$ cat config.mk
export PLATFORM = ihp-sg13g2
export DESIGN_NAME = pio_sw_led_avmm_flat
export DESIGN_NICKNAME = d
export VERILOG_FILES = /design/src/rtl/pio_sw_led_avmm_if.sv /design/src/rtl/pio_sw_led_avmm.sv /design/src/flat_wrapper.sv
export SDC_FILE = /design/constraint.sdc
export NUM_CORES = 1
export LEC_CHECK = 0
export BUFFER_PORTS_ARGS = -buffer_cell sg13g2_buf_4
export CAP_MARGIN = 30
export CORE_MARGIN = 24
export CORE_UTILIZATION = 45
export CTS_BUF_LIST = sg13g2_buf_8 sg13g2_buf_16
export DETAILED_ROUTE_END_ITERATION = 10
export PLACE_DENSITY = 0.72
export SLEW_MARGIN = 20
export SYNTH_ARGS = -nofsm -noshare
export SYNTH_HDL_FRONTEND = slang
export SYNTH_SLANG_ARGS = --single-unit
export TNS_END_PERCENT = 50
$ cat constraint.sdc
create_clock -name clk_clk -period 0.8 [get_ports clk_clk]
set_input_delay 0.04 -clock clk_clk [delete_from_list [all_inputs] [get_ports clk_clk]]
set_output_delay 0.04 -clock clk_clk [all_outputs]
set_load 0.05 [all_outputs]
$ cat src/rtl/pio_sw_led_avmm_if.sv
// Avalon-MM slave bus bundle for the switch/LED PIO.
// The host side drives address/strobes/data and receives the registered read data.
interface pio_sw_led_avmm_if;
   logic [2:0]  avs_address;
   logic        avs_read;
   logic        avs_write;
   logic [31:0] avs_writedata;
   logic [31:0] avs_readdata;

   modport master (
      output avs_address, avs_read, avs_write, avs_writedata,
      input  avs_readdata
   );

   modport slave (
      input  avs_address, avs_read, avs_write, avs_writedata,
      output avs_readdata
   );
endinterface

$ cat src/rtl/pio_sw_led_avmm.sv
// Switch/LED PIO Avalon-MM slave: synchronised inputs, edge capture IRQ, LED set/clear.
// Define PIO_SW_DEBOUNCE_EN to insert the sampled debounce stage ahead of DATA_IN.
module pio_sw_led_avmm #(
   parameter int SW_WIDTH  = 16,
   parameter int LED_WIDTH = 16,
   parameter int DB_CYCLES = 500000,
   parameter int EDGE_MODE = 2
) (
   input  logic                 clk_clk,
   input  logic                 reset_reset_n,
   pio_sw_led_avmm_if.slave     avs,
   output logic                 irq,
   input  logic [SW_WIDTH-1:0]  sw_in,
   output logic [LED_WIDTH-1:0] led_out
);

   logic [SW_WIDTH-1:0]  sync1;
   logic [SW_WIDTH-1:0]  sync;
   logic [SW_WIDTH-1:0]  db;
   logic [SW_WIDTH-1:0]  db_prev;
   logic [SW_WIDTH-1:0]  edge_det;
   logic [SW_WIDTH-1:0]  edge_cap;
   logic [SW_WIDTH-1:0]  irq_mask;
   logic [SW_WIDTH-1:0]  cap_clr;
   logic [LED_WIDTH-1:0] led_reg;
   logic [LED_WIDTH-1:0] led_nxt;
   logic [31:0]          rd_mux;
   logic                 wr_led;
   logic                 wr_mask;
   logic                 wr_cap;
   logic                 wr_set;
   logic                 wr_clr;

   always_ff @(posedge clk_clk or negedge reset_reset_n) begin
      if (!reset_reset_n) begin
         sync1 <= '0;
         sync  <= '0;
      end else begin
         sync1 <= sw_in;
         sync  <= sync1;
      end
   end

`ifdef PIO_SW_DEBOUNCE_EN
   localparam int CW = $clog2(DB_CYCLES);

   logic [CW-1:0]       cnt;
   logic                tick;
   logic [SW_WIDTH-1:0] samp;
   logic [SW_WIDTH-1:0] db_r;
   logic [SW_WIDTH-1:0] agree;

   assign tick  = (cnt == CW'(DB_CYCLES - 1));
   assign agree = ~(sync ^ samp);

   // A bit only moves once two ticks in a row saw the same level.
   always_ff @(posedge clk_clk or negedge reset_reset_n) begin
      if (!reset_reset_n) begin
         cnt  <= '0;
         samp <= '0;
         db_r <= '0;
      end else begin
         cnt <= tick ? '0 : cnt + 1'b1;
         if (tick) begin
            samp <= sync;
            db_r <= (db_r & ~agree) | (sync & agree);
         end
      end
   end

   assign db = db_r;
`else
   assign db = sync;
`endif

   generate
      if (EDGE_MODE == 0) begin : g_rise
         assign edge_det = db & ~db_prev;
      end else if (EDGE_MODE == 1) begin : g_fall
         assign edge_det = ~db & db_prev;
      end else begin : g_both
         assign edge_det = db ^ db_prev;
      end
   endgenerate

   assign wr_led  = avs.avs_write && (avs.avs_address == 3'd1);
   assign wr_mask = avs.avs_write && (avs.avs_address == 3'd2);
   assign wr_cap  = avs.avs_write && (avs.avs_address == 3'd3);
   assign wr_set  = avs.avs_write && (avs.avs_address == 3'd4);
   assign wr_clr  = avs.avs_write && (avs.avs_address == 3'd5);
   assign cap_clr = wr_cap ? avs.avs_writedata[SW_WIDTH-1:0] : '0;

   always_comb begin
      led_nxt = led_reg;
      unique case (1'b1)
         wr_led:  led_nxt = avs.avs_writedata[LED_WIDTH-1:0];
         wr_set:  led_nxt = led_reg | avs.avs_writedata[LED_WIDTH-1:0];
         wr_clr:  led_nxt = led_reg & ~avs.avs_writedata[LED_WIDTH-1:0];
         default: led_nxt = led_reg;
      endcase
   end

   // Reads see register contents before any write in the same cycle.
   always_comb begin
      rd_mux = '0;
      case (avs.avs_address)
         3'd0:    rd_mux[SW_WIDTH-1:0]  = db;
         3'd1:    rd_mux[LED_WIDTH-1:0] = led_reg;
         3'd2:    rd_mux[SW_WIDTH-1:0]  = irq_mask;
         3'd3:    rd_mux[SW_WIDTH-1:0]  = edge_cap;
         default: rd_mux = '0;
      endcase
   end

   // New edges take priority over a W1C on the same bit.
   always_ff @(posedge clk_clk or negedge reset_reset_n) begin
      if (!reset_reset_n) begin
         db_prev          <= '0;
         edge_cap         <= '0;
         irq_mask         <= '0;
         irq              <= 1'b0;
         led_reg          <= '0;
         avs.avs_readdata <= '0;
      end else begin
         db_prev  <= db;
         edge_cap <= (edge_cap & ~cap_clr) | edge_det;
         irq      <= |(edge_cap & irq_mask);
         led_reg  <= led_nxt;
         if (wr_mask)
            irq_mask <= avs.avs_writedata[SW_WIDTH-1:0];
         avs.avs_readdata <= avs.avs_read ? rd_mux : '0;
      end
   end

   assign led_out = led_reg;

endmodule

$ cat src/flat_wrapper.sv
// flat-port wrapper written by rule: the top's interface ports become plain ports
module pio_sw_led_avmm_flat 
#(
   parameter int SW_WIDTH  = 16,
   parameter int LED_WIDTH = 16,
   parameter int DB_CYCLES = 500000,
   parameter int EDGE_MODE = 2
)
  (clk_clk, reset_reset_n, irq, sw_in, led_out, avs_avs_address, avs_avs_read, avs_avs_write, avs_avs_writedata, avs_avs_readdata);
  pio_sw_led_avmm_if avs_i ();
  input  logic clk_clk;
  input  logic reset_reset_n;
  output logic irq;
  input  logic [SW_WIDTH-1:0] sw_in;
  output logic [LED_WIDTH-1:0] led_out;
  input wire logic [$bits(avs_i.avs_address)-1:0] avs_avs_address;
  input wire logic [$bits(avs_i.avs_read)-1:0] avs_avs_read;
  input wire logic [$bits(avs_i.avs_write)-1:0] avs_avs_write;
  input wire logic [$bits(avs_i.avs_writedata)-1:0] avs_avs_writedata;
  output wire logic [$bits(avs_i.avs_readdata)-1:0] avs_avs_readdata;
  assign avs_i.avs_address = avs_avs_address;
  assign avs_i.avs_read = avs_avs_read;
  assign avs_i.avs_write = avs_avs_write;
  assign avs_i.avs_writedata = avs_avs_writedata;
  assign avs_avs_readdata = avs_i.avs_readdata;
  pio_sw_led_avmm #(.SW_WIDTH(SW_WIDTH), .LED_WIDTH(LED_WIDTH), .DB_CYCLES(DB_CYCLES), .EDGE_MODE(EDGE_MODE)) u_core (.clk_clk(clk_clk), .reset_reset_n(reset_reset_n), .avs(avs_i), .irq(irq), .sw_in(sw_in), .led_out(led_out));
endmodule
==> insert_results.sql, run 1 <==
INSERT INTO impl_metrics (metric_group, metric, value, unit) VALUES
('cells_and_area', 'drive_above_1_share', '27.8', '%'),
('synth', 'post_synth_inst_count', '340', ''),
('cells_and_area', 'area.sequential', '0.00555', 'mm^2'),
('cells_and_area', 'multi_input_comb_area', '0.00237', 'mm^2'),
('clock_network', 'tritoncts', 'done', ''),
('power', 'p_leak', '512', 'nW'),
('sta', 'finalHoldViolCount', '0', ''),
('worst_setup_path', 'worst-r2r-setup-slack', '0.09', 'ns'),
('worst_setup_path', 'worstRegToRegCells', '3', ''),
('synth', 'synthDominantAreaCellType', 'sg13g2_dfrbpq_1', ''),
('grt', 'grt_overflow', '0', ''),
('clock_network', 'cts_num_sinks', '113', ''),
('worst_hold_path', 'min-delay-start', 'avs_avs_address[1]', ''),
('sta', 'final.setup.tns', '0', 'ns'),
('clock_network', 'clock_latency', '0.38', 'ns'),
('worst_setup_path', 'critPathKind', 'flip-flop to output port', ''),
('run_status', 'status', 'complete, but fails checks', ''),
('synth', 'synth_area_per_cell', '24.8', 'um^2'),
('worst_setup_path', 'worstSetupStartpointType', 'flip-flop', ''),
('sta', 'fin_hold_ws', '0.0635', 'ns'),
('detailed_routing', 'drt_pass1_iterations', '4', ''),
('synth', 'ys_ff_latch', '113', ''),
('worst_hold_path', 'timing.hold.worst_endpoint', 'u_core.led_out[3]', ''),
('worst_setup_path', 'highest_fanout_seen_on_the_critical_path', '3', ''),
('grt', 'antenna_violations_before_repair', '0', ''),
('sta', 'grt_setup_unrepaired', 'true', ''),
('floorplanning', 'die_h', '185', 'um'),
('worst_setup_path', 'cpPeakStageDelay', '0.20', 'ns'),
('worst_setup_path', 'worst_ep_required_time', '0.76', 'ns'),
('sta', 'drv_fanout', '1', ''),
('cells_and_area', 'area_growth', '42.6', '%'),
('sta', 'maxSlewViolCount', '0', ''),
('worst_setup_path', 'regToRegEndpoint', 'u_core.irq', ''),
('worst_setup_path', 'end_kind', 'output port', ''),
('worst_hold_path', 'hold_class', 'primary input to flip-flop', ''),
('worst_setup_path', 'crit_chain', 'buf_4', ''),
('sta', 'period_minus_slack', '0.752', 'ns'),
('cells_and_area', 'finalNetCount', '585', ''),
('floorplanning', 'design.core.area', '0.0181', 'mm^2'),
('synth', 'cell_with_the_most_instances_after_synthesis', 'sg13g2_dfrbpq_1', ''),
('grt', 'grt_first_pass_wirelength', '25900', 'um'),
('synth', 'fraction_of_synthesized_cell_area_taken_by_the_top_area_cell_type', '65.7', '%'),
('grt', 'track_usage', '6.89', '%'),
('placement', 'place.detailed.hpwl', '11700', 'um'),
('synth', 'netlist_top_cells_count', 'sg13g2_dfrbpq_1 (113), sg13g2_inv_1 (33), sg13g2_xnor2_1 (32)', ''),
('cells_and_area', 'fillerInstances', '769', ''),
('worst_setup_path', 'crit_arrival', '0.71', 'ns'),
('clock_network', 'tritoncts.num_buffers', '49', ''),
('synth', 'post_synth_main_area_contributors', 'sg13g2_dfrbpq_1 (66%), sg13g2_mux4_1 (7.2%), sg13g2_xnor2_1 (5.5%)', ''),
('worst_setup_path', 'cp_num_buf_inv', '1', ''),
('detailed_routing', 'wl_per_cell', '30.6', 'um'),
('detailed_routing', 'detail_route.wirelength', '16600', 'um'),
('worst_setup_path', 'crit_path_top_delay_cell', 'sg13g2_dfrbpq_1', ''),
('synth', 'post_synth_num_cell_types', '22', ''),
('worst_setup_path', 'rr_startpoint', 'u_core.edge_cap[13]', ''),
('detailed_routing', 'dr_total_vias', '3152', ''),
('synth', 'yosysWarningCount', '1', ''),
('sta', 'setup-violations-final', '0', ''),
('worst_setup_path', 'critical_path.top_delay_family', 'flip-flops', ''),
('run_status', 'violations', 'max-fanout violations', ''),
('clock_network', 'cts.reportedPaths.clkPinSlew', '0.02', 'ns'),
('power', 'vdd.ir_drop.worst', '11500', 'uV'),
('placement', 'placement.io_buffers', '71', ''),
('sta', 'slew_headroom', '89.2', '%'),
('sta', 'skew', '0.0238', 'ns'),
('detailed_routing', 'final_antenna_net_count', '0', ''),
('grt', 'grt_max_degree', '17', ''),
('synth', 'synth_top_flop_cell', 'sg13g2_dfrbpq_1', ''),
('cells_and_area', 'insertedDiodeCount', '0', ''),
('detailed_routing', 'post_drt_via_cell_ratio', '5.80', ''),
('detailed_routing', 'detail_route.drc_violations', '0', '');
placed cells by master (no fill, tap or decap), types with 7 or more instances in the layout:
cell type and instances:
sg13g2_inv_1 48, sg13g2_buf_16 16, sg13g2_xnor2_1 32, sg13g2_dfrbpq_2 7, sg13g2_nand3_1 16, sg13g2_buf_2 12
sg13g2_a22oi_1 24, sg13g2_o21ai_1 16, sg13g2_a21o_1 16, sg13g2_buf_8 52, sg13g2_dlygate4sd3_1 34, sg13g2_mux4_1 16
sg13g2_tielo 16, sg13g2_buf_1 28, sg13g2_mux2_1 16, sg13g2_buf_4 62, sg13g2_and2_1 17, sg13g2_dfrbpq_1 106
per-layer routing:
layer / track usage [%] / wire (um)
Metal3: 9.93 / 6540
Metal2: 18.5 / 9830
Metal5: 0 / 27
Metal4: 0.0795 / 239
state kept, by name (all words and copies together) (netlist names):
register,count
u_core.avs.avs_readdata,16
u_core.db,16
u_core.db_prev,16
u_core.edge_cap,16
u_core.irq_mask,16
u_core.led_out,16
u_core.sync1,16
u_core.irq,1
kinds of logic (layout without fill, tap and decap cells):
| group | Yosys count | count (layout) | synth area share (%) |
|---|---|---|---|
| simple gates | 42 | 42 | 4.67 |
| compound gates | 56 | 56 | 7.23 |
| other cells | 1 | 16 | 0.0862 |
| buf+inv | 64 | 252 | 6.10 |
| mux | 32 | 32 | 10.7 |
| flops | 113 | 113 | 65.7 |
| xor+xnor | 32 | 32 | 5.51 |
how the worst max path moves through the flow:
stage                            start                           to  slack (ns)  cells past startpoint
global placement          avs_avs_read   u_core.avs.avs_readdata[4]       -0.07                      4
CTS                  u_core.led_out[4]                   led_out[4]        0.01                      1
detailed placement        avs_avs_read  u_core.avs.avs_readdata[13]       -0.06                      4
finish              u_core.led_out[13]                  led_out[13]        0.05                      1
floorplan           avs_avs_address[2]          u_core.irq_mask[10]       -0.01                      5
global route         u_core.led_out[2]                   led_out[2]      -0.007                      1
where the power goes:
part / switching (W) / total, W / internal (W)
Sequential: 0.000262 / 0.00833 / 0.00807
Combinational: 0.000927 / 0.00187 / 0.000940
Clock: 0.00229 / 0.00827 / 0.00597
Total: 0.00348 / 0.0185 / 0.0150
cell type report:
| type | instances | area share [%] |
|---|---|---|
| Timing Repair Buffer | 155 | 18.4 |
| Clock inverter | 15 | 0.680 |
| Multi-Input combinational cell | 162 | 19.7 |
| Inverter | 33 | 1.50 |
| Sequential cell | 113 | 46.2 |
| Clock buffer | 49 | 12.5 |
| Tie cell | 16 | 0.967 |
metrics by stage:
stage | total power (W) | cells | setup slack (ns) | util [%] | area (um^2)
2_1_floorplan | 0.00927 | 355 | -0.0124 | - | 8530
6_report | 0.0185 | 543 | 0.0480 | 66.4 | 12000
4_1_cts | 0.0184 | 542 | 0.0128 | 65.6 | 11900
5_1_grt | 0.0190 | 543 | -0.00744 | 66.4 | 12000
3_5_place_dp | 0.00999 | 445 | -0.0610 | 53.9 | 9750
3_3_place_gp | 0.00995 | 445 | -0.0683 | 53.9 | 9750
what timing repair did:
action                                  CTS  global route
gates resized for setup                   0            19
hold buffers                             33             1
endpoints found under the hold margin    70             1
endpoints found under the setup margin    0            12
Note: power is estimated with default switching activity, not from simulation.
==> run 2: changes to the inputs <==
--- a/config.mk
+++ b/config.mk
@@ -6,12 +6,14 @@
 export NUM_CORES = 1
 export LEC_CHECK = 0
 export BUFFER_PORTS_ARGS = -buffer_cell sg13g2_buf_4
-export CAP_MARGIN = 30
+export CAP_MARGIN = 20
+export CELL_PAD_IN_SITES_DETAIL_PLACEMENT = 1
+export CELL_PAD_IN_SITES_GLOBAL_PLACEMENT = 1
 export CORE_MARGIN = 24
-export CORE_UTILIZATION = 45
+export CORE_UTILIZATION = 41
 export CTS_BUF_LIST = sg13g2_buf_8 sg13g2_buf_16
 export DETAILED_ROUTE_END_ITERATION = 10
-export PLACE_DENSITY = 0.72
+export PLACE_DENSITY_LB_ADDON = 0.1
 export SLEW_MARGIN = 20
 export SYNTH_ARGS = -nofsm -noshare
 export SYNTH_HDL_FRONTEND = slang
==> insert_results.sql, run 2 (same netlist as run 1, synthesis figures left out) <==
INSERT INTO impl_metrics (metric_group, metric, value, unit) VALUES
('worst_setup_path', 'rr_startpoint', 'u_core.edge_cap[2]', ''),
('sta', 'min_period_over_period', '94.2', '%'),
('worst_hold_path', 'hold_depth', '4', ''),
('worst_setup_path', 'worstRegToRegCells', '3', ''),
('placement', 'place.detailed.hpwl', '12900', 'um'),
('grt', 'grt_max_degree', '17', ''),
('floorplanning', 'std_cell_rows', '37', ''),
('detailed_routing', 'wl_per_cell', '32.5', 'um'),
('floorplanning', 'floorplan.die.width', '191', 'um'),
('sta', 'tightestPinTransition', '0.207', 'ns'),
('sta', 'slew_headroom', '91.7', '%'),
('sta', 'setup-violations-final', '0', ''),
('cells_and_area', 'layout_common_cells', 'sg13g2_dfrbpq_1 (111), sg13g2_buf_4 (67), sg13g2_buf_8 (50)', ''),
('detailed_routing', 'detail_route.drc_violations', '0', ''),
('worst_setup_path', 'end_kind', 'output port', ''),
('floorplanning', 'initial_core_util', '42.1', '%'),
('worst_hold_path', 'timing.hold.worst_endpoint', 'u_core.avs.avs_readdata[13]', ''),
('worst_setup_path', 'crit_path_top_delay_cell', 'sg13g2_dfrbpq_1', ''),
('cells_and_area', 'insertedDiodeCount', '0', ''),
('power', 'pwr-share-clk', '44.8', '%'),
('worst_setup_path', 'regToRegEndpoint', 'u_core.irq', ''),
('run_status', 'status', 'complete, but fails checks', ''),
('detailed_routing', 'post_drt_via_cell_ratio', '5.78', ''),
('placement', 'routabilityCongestion', '0.500', ''),
('floorplanning', 'tap_count', '0', ''),
('detailed_routing', 'metal2_length', '10200', 'um'),
('floorplanning', 'number_of_placed_i_o_pins', '104', ''),
('floorplanning', 'die_area', '0.0366', 'mm^2'),
('grt', 'grt_pass1_vias', '3601', ''),
('clock_network', 'postCtsSetupRepairBufs', '0', ''),
('clock_network', 'tritoncts', 'done', ''),
('worst_setup_path', 'critPathKind', 'flip-flop to output port', ''),
('sta', 'maxSlewViolCount', '0', ''),
('clock_network', 'cts.reportedPaths.clkPinSlew', '0.02', 'ns'),
('clock_network', 'cts_num_sinks', '113', ''),
('worst_setup_path', 'cp_num_buf_inv', '1', ''),
('floorplanning', 'die_h', '191', 'um'),
('cells_and_area', 'finalNetCount', '589', ''),
('sta', 'max_freq', '1.33', 'GHz'),
('grt', 'grt_first_pass_wirelength', '27300', 'um'),
('worst_hold_path', 'hold_class', 'primary input to flip-flop', ''),
('grt', 'grt_overflow', '0', ''),
('clock_network', 'tritoncts.num_buffers', '49', ''),
('worst_setup_path', 'worst-r2r-setup-slack', '0.06', 'ns'),
('worst_setup_path', 'worst_ep_required_time', '0.76', 'ns'),
('detailed_routing', 'final_antenna_net_count', '0', ''),
('worst_setup_path', 'worstSetupStartpointType', 'flip-flop', ''),
('sta', 'finalHoldViolCount', '0', ''),
('power', 'power_switching', '0.00350', 'W'),
('power', 'p_leak', '578', 'nW'),
('floorplanning', 'design.core.area', '0.0200', 'mm^2'),
('worst_setup_path', 'cpPeakStageDelay', '0.21', 'ns'),
('cells_and_area', 'postLayoutCellArea', '0.0120', 'mm^2'),
('worst_setup_path', 'crit_chain', 'buf_4', ''),
('worst_setup_path', 'highest_fanout_seen_on_the_critical_path', '3', ''),
('detailed_routing', 'drt_pass1_iterations', '4', ''),
('power', 'vdd.ir_drop.worst', '28400', 'uV'),
('clock_network', 'ctsRootBufferMaster', 'sg13g2_buf_8', ''),
('power', 'share_seq_of_total_power', '45.1', '%'),
('cells_and_area', 'mostFrequentLayoutCell', 'sg13g2_dfrbpq_1', ''),
('sta', 'period_minus_slack', '0.753', 'ns'),
('run', 'maxCapViolations', '0', ''),
('power', 'power_per_cell_area', '1530', 'mW/mm^2'),
('power', 'power_report.internal_total', '0.0149', 'W'),
('grt', 'antenna_violations_before_repair', '0', ''),
('detailed_routing', 'metal4WireLength', '242', 'um'),
('grt', 'track_usage', '6.80', '%'),
('cells_and_area', 'drive_above_1_share', '28.5', '%'),
('worst_hold_path', 'min-delay-start', 'avs_avs_read', ''),
('sta', 'skew', '0.00711', 'ns'),
('placement', 'placement.io_buffers', '71', ''),
('run_status', 'violations', 'max-fanout violations', ''),
('worst_setup_path', 'crit_arrival', '0.71', 'ns'),
('power', 'p_total', '0.0185', 'W'),
('detailed_routing', 'dr_total_vias', '3162', ''),
('clock_network', 'ctsLongestPathBuffers', '3', ''),
('placement', 'placed_cell_area', '0.00983', 'mm^2'),
('detailed_routing', 'metal3_wirelength', '7300', 'um'),
('worst_setup_path', 'critical_path.top_delay_family', 'flip-flops', ''),
('detailed_routing', 'dr.first_iter.drc_count', '141', ''),
('power', 'power.combinational.fraction', '10.1', '%'),
('sta', 'drv_fanout', '1', ''),
('power', 'net_switching_fraction_of_the_power', '19.0', '%'),
('clock_network', 'clock_latency', '0.36', 'ns'),
('cells_and_area', 'area_growth', '42.9', '%'),
('detailed_routing', 'detail_route.wirelength', '17800', 'um'),
('clock_network', 'cts_htree_levels', '5', '');
run 2: cell types whose count changed in the layout (fill, tap and decap cells not counted), sizes merged:
cell / previous run / this run
buf: 170 / 175
dlygate4sd3: 34 / 33
run 2: per-layer routing:
metal | GRT usage [%] | part of all wire (%) | vias up
Metal1 | - | - | 1656
Metal2 | 17.6 | 58 | 1475
Metal3 | 10.3 | 41 | 31
Metal4 | 0.0734 | 1.4 | 0
Metal5 | 0 | 0 | -
run 2: layout make-up:
cell class | instances | area (um^2)
clock buffer | 49 | 1500
clock inverter | 15 | 81.6
tie | 16 | 116
timing repair buffer | 159 | 2250
sequential | 113 | 5540
multi-input combinational | 162 | 2370
fill | 1101 | 7970
inverter | 33 | 180
run 2: power groups by stage:
stage	clock, W	combinational, W	sequential (W)
after global routing	0.00866	0.00199	0.00837
after floorplan	0	0.000646	0.00862
final	0.00827	0.00186	0.00833
after CTS	0.00834	0.00179	0.00831
after detailed placement	0	0.00168	0.00835
after global placement	0	0.00165	0.00834
run 2: how the worst max path moves through the flow:
| stage | startpoint | end | slack [ns] | depth (start not counted) |
|---|---|---|---|---|
| detailed placement | avs_avs_address[1] | u_core.irq_mask[11] | -0.02 | 5 |
| global route | u_core.irq_mask[4] | u_core.irq | -0.008 | 3 |
| global placement | avs_avs_address[2] | u_core.avs.avs_readdata[11] | -0.006 | 5 |
| finish | u_core.led_out[10] | led_out[10] | 0.05 | 1 |
| floorplan | avs_avs_address[2] | u_core.irq_mask[10] | -0.01 | 5 |
| CTS | u_core.led_out[1] | led_out[1] | 0.002 | 1 |
run 2: metrics by stage:
| stage | util [%] | setup WS [ns] | TNS, ns | hold WS, ns | instances |
|---|---|---|---|---|---|
| floorplan | - | -0.0124 | -0.124 | 0.0722 | 355 |
| global placement | 49.1 | -0.00640 | -0.00640 | 0.132 | 449 |
| detailed placement | 49.1 | -0.0240 | -0.169 | 0.132 | 450 |
| CTS | 59.7 | 0.00182 | 0 | 0.0274 | 547 |
| global route | 60.2 | -0.00807 | -0.00807 | 0.0553 | 547 |
| finish | 60.2 | 0.0466 | 0 | 0.0397 | 547 |
run 2: what timing repair did:
| item | 4_1_cts | 5_1_grt |
|---|---|---|
| endpoints found under the setup margin | 0 | 17 |
| hold buffers | 33 | 0 |
| resized for setup | 0 | 12 |
| endpoints found under the hold margin | 69 | 0 |
==> run 3: changes to the inputs <==
--- a/config.mk
+++ b/config.mk
@@ -9,11 +9,12 @@
 export CAP_MARGIN = 20
 export CELL_PAD_IN_SITES_DETAIL_PLACEMENT = 1
 export CELL_PAD_IN_SITES_GLOBAL_PLACEMENT = 1
-export CORE_MARGIN = 24
+export CORE_MARGIN = 20
 export CORE_UTILIZATION = 41
 export CTS_BUF_LIST = sg13g2_buf_8 sg13g2_buf_16
 export DETAILED_ROUTE_END_ITERATION = 10
 export PLACE_DENSITY_LB_ADDON = 0.1
+export REMOVE_ABC_BUFFERS = 1
 export SLEW_MARGIN = 20
 export SYNTH_ARGS = -nofsm -noshare
 export SYNTH_HDL_FRONTEND = slang
==> insert_results.sql, run 3 (same netlist as run 1, synthesis figures left out) <==
INSERT INTO impl_metrics (metric_group, metric, value, unit) VALUES
('power', 'power_switching', '0.00348', 'W'),
('run_status', 'violations', 'max-fanout violations', ''),
('power', 'power_per_cell_area', '1510', 'mW/mm^2'),
('clock_network', 'cts_htree_levels', '5', ''),
('cells_and_area', 'drive_above_1_share', '26.5', '%'),
('worst_setup_path', 'end_kind', 'output port', ''),
('clock_network', 'cts.reportedPaths.clkPinSlew', '0.02', 'ns'),
('worst_setup_path', 'critPathKind', 'flip-flop to output port', ''),
('detailed_routing', 'final_antenna_net_count', '0', ''),
('grt', 'antenna_violations_before_repair', '0', ''),
('clock_network', 'cts_num_sinks', '113', ''),
('worst_setup_path', 'critical_path.top_delay_family', 'flip-flops', ''),
('floorplanning', 'floorplan.die.width', '183', 'um'),
('clock_network', 'ctsRootBufferMaster', 'sg13g2_buf_8', ''),
('floorplanning', 'initial_core_util', '42.1', '%'),
('floorplanning', 'die_area', '0.0336', 'mm^2'),
('cells_and_area', 'layout_common_cells', 'sg13g2_dfrbpq_1 (113), sg13g2_buf_4 (68), sg13g2_buf_8 (52)', ''),
('power', 'p_leak', '568', 'nW'),
('cells_and_area', 'insertedDiodeCount', '0', ''),
('sta', 'skew', '0.00447', 'ns'),
('detailed_routing', 'detail_route.wirelength', '17600', 'um'),
('worst_setup_path', 'highest_fanout_seen_on_the_critical_path', '3', ''),
('worst_setup_path', 'crit_chain', 'buf_4', ''),
('cells_and_area', 'finalNetCount', '605', ''),
('power', 'net_switching_fraction_of_the_power', '18.9', '%'),
('placement', 'place.detailed.hpwl', '12800', 'um'),
('floorplanning', 'std_cell_rows', '37', ''),
('cells_and_area', 'postLayoutCellArea', '0.0122', 'mm^2'),
('placement', 'routabilityCongestion', '0.529', ''),
('clock_network', 'clock_latency', '0.36', 'ns'),
('sta', 'tightestPinTransition', '0.185', 'ns'),
('detailed_routing', 'dr.first_iter.drc_count', '81', ''),
('sta', 'maxSlewViolCount', '0', ''),
('sta', 'period_minus_slack', '0.762', 'ns'),
('placement', 'placement.io_buffers', '71', ''),
('sta', 'drv_fanout', '1', ''),
('grt', 'grt_first_pass_wirelength', '27100', 'um'),
('worst_hold_path', 'hold_class', 'primary input to asynchronous set/reset pin', ''),
('clock_network', 'ctsLongestPathBuffers', '3', ''),
('sta', 'max_freq', '1.31', 'GHz'),
('detailed_routing', 'post_drt_via_cell_ratio', '5.58', ''),
('power', 'share_seq_of_total_power', '44.9', '%'),
('sta', 'slew_headroom', '92.6', '%'),
('worst_setup_path', 'cp_num_buf_inv', '1', ''),
('grt', 'grt_overflow', '0', ''),
('power', 'power_report.internal_total', '0.0150', 'W'),
('worst_setup_path', 'worstSetupStartpointType', 'flip-flop', ''),
('cells_and_area', 'post_layout_utilization_of_the_core', '61.0', '%'),
('grt', 'track_usage', '7.31', '%'),
('floorplanning', 'tap_count', '0', ''),
('sta', 'setup-violations-final', '0', ''),
('detailed_routing', 'detail_route.drc_violations', '0', ''),
('power', 'p_total', '0.0185', 'W'),
('run', 'maxCapViolations', '0', ''),
('grt', 'grt_max_degree', '17', ''),
('power', 'pwr-share-clk', '44.8', '%'),
('sta', 'grt_setup_unrepaired', 'true', ''),
('cells_and_area', 'area_growth', '44.9', '%'),
('sta', 'finalHoldViolCount', '0', ''),
('run_status', 'status', 'complete, but fails checks', ''),
('detailed_routing', 'dr_total_vias', '3142', ''),
('cells_and_area', 'mostFrequentLayoutCell', 'sg13g2_dfrbpq_1', ''),
('detailed_routing', 'wl_per_cell', '31.3', 'um'),
('placement', 'placed_cell_area', '0.0100', 'mm^2'),
('power', 'vdd.ir_drop.worst', '24300', 'uV'),
('floorplanning', 'design.core.area', '0.0200', 'mm^2'),
('floorplanning', 'die_h', '183', 'um'),
('power', 'power.combinational.fraction', '10.4', '%'),
('detailed_routing', 'drt_pass1_iterations', '4', ''),
('floorplanning', 'number_of_placed_i_o_pins', '104', ''),
('sta', 'min_period_over_period', '95.3', '%'),
('worst_setup_path', 'crit_path_top_delay_cell', 'sg13g2_dfrbpq_1', ''),
('clock_network', 'tritoncts.num_buffers', '49', ''),
('sta', 'final.setup.tns', '0', 'ns'),
('clock_network', 'tritoncts', 'done', ''),
('worst_setup_path', 'worst_ep_required_time', '0.76', 'ns'),
('worst_setup_path', 'cpPeakStageDelay', '0.21', 'ns'),
('worst_setup_path', 'crit_arrival', '0.72', 'ns'),
('grt', 'grt_pass1_vias', '3576', '');
run 3: final timing paths:
check	startpoint	to	slack, ns	cells after the start
worst max-delay path	u_core.led_out[7]	led_out[7]	0.04	1
worst min-delay path	reset_reset_n	u_core.avs.avs_readdata[0]	0.009	2
worst max register to register	u_core.irq_mask[9]	u_core.irq	0.05	4
worst min register to register	u_core.sync1[10]	u_core.db[10]	0.19	0
max in group asynchronous	reset_reset_n	u_core.irq	0.51	3
min in group clk_clk	avs_avs_address[2]	u_core.led_out[2]	0.03	4
run 3: timing repair:
action,CTS,global route
hold endpoints to repair,64,0
gates resized for setup,0,8
endpoints found under the setup margin,0,9
hold buffers,32,0
setup buffers,0,1
run 3: stage by stage:
stage,cells,worst slack (ns),hold slack [ns]
2_1_floorplan,324,-0.0000543,0.0722
3_3_place_gp,466,0.00156,0.132
3_5_place_dp,466,-0.0276,0.132
4_1_cts,562,0.0146,0.00498
5_1_grt,563,-0.0130,0.00672
6_report,563,0.0376,0.00870
run 3: routing by layer:
| layer | GRT usage, % | routed length, um | share of wire, % |
|---|---|---|---|
| Metal5 | 0 | 0 | 0 |
| Metal4 | 0 | 101 | 0.57 |
| Metal3 | 11.2 | 7410 | 42 |
| Metal2 | 19.0 | 10100 | 57 |
run 3: layout make-up:
type / instances / area, um^2
fillers: 1100 / 7800
multi-input cells: 162 / 2370
inverters: 33 / 180
tie cells: 16 / 116
clock buffers: 49 / 1500
repair buffers: 175 / 2420
flip-flops and latches: 113 / 5540
clock inverters: 15 / 81.6
run 3: power groups by stage:
stage / combinational (W) / sequential [W] / clock (W)
floorplan: 0.000563 / 0.00862 / 0
global placement: 0.00170 / 0.00832 / 0
detailed placement: 0.00174 / 0.00832 / 0
CTS: 0.00185 / 0.00828 / 0.00833
global route: 0.00204 / 0.00833 / 0.00866
finish: 0.00191 / 0.00828 / 0.00826
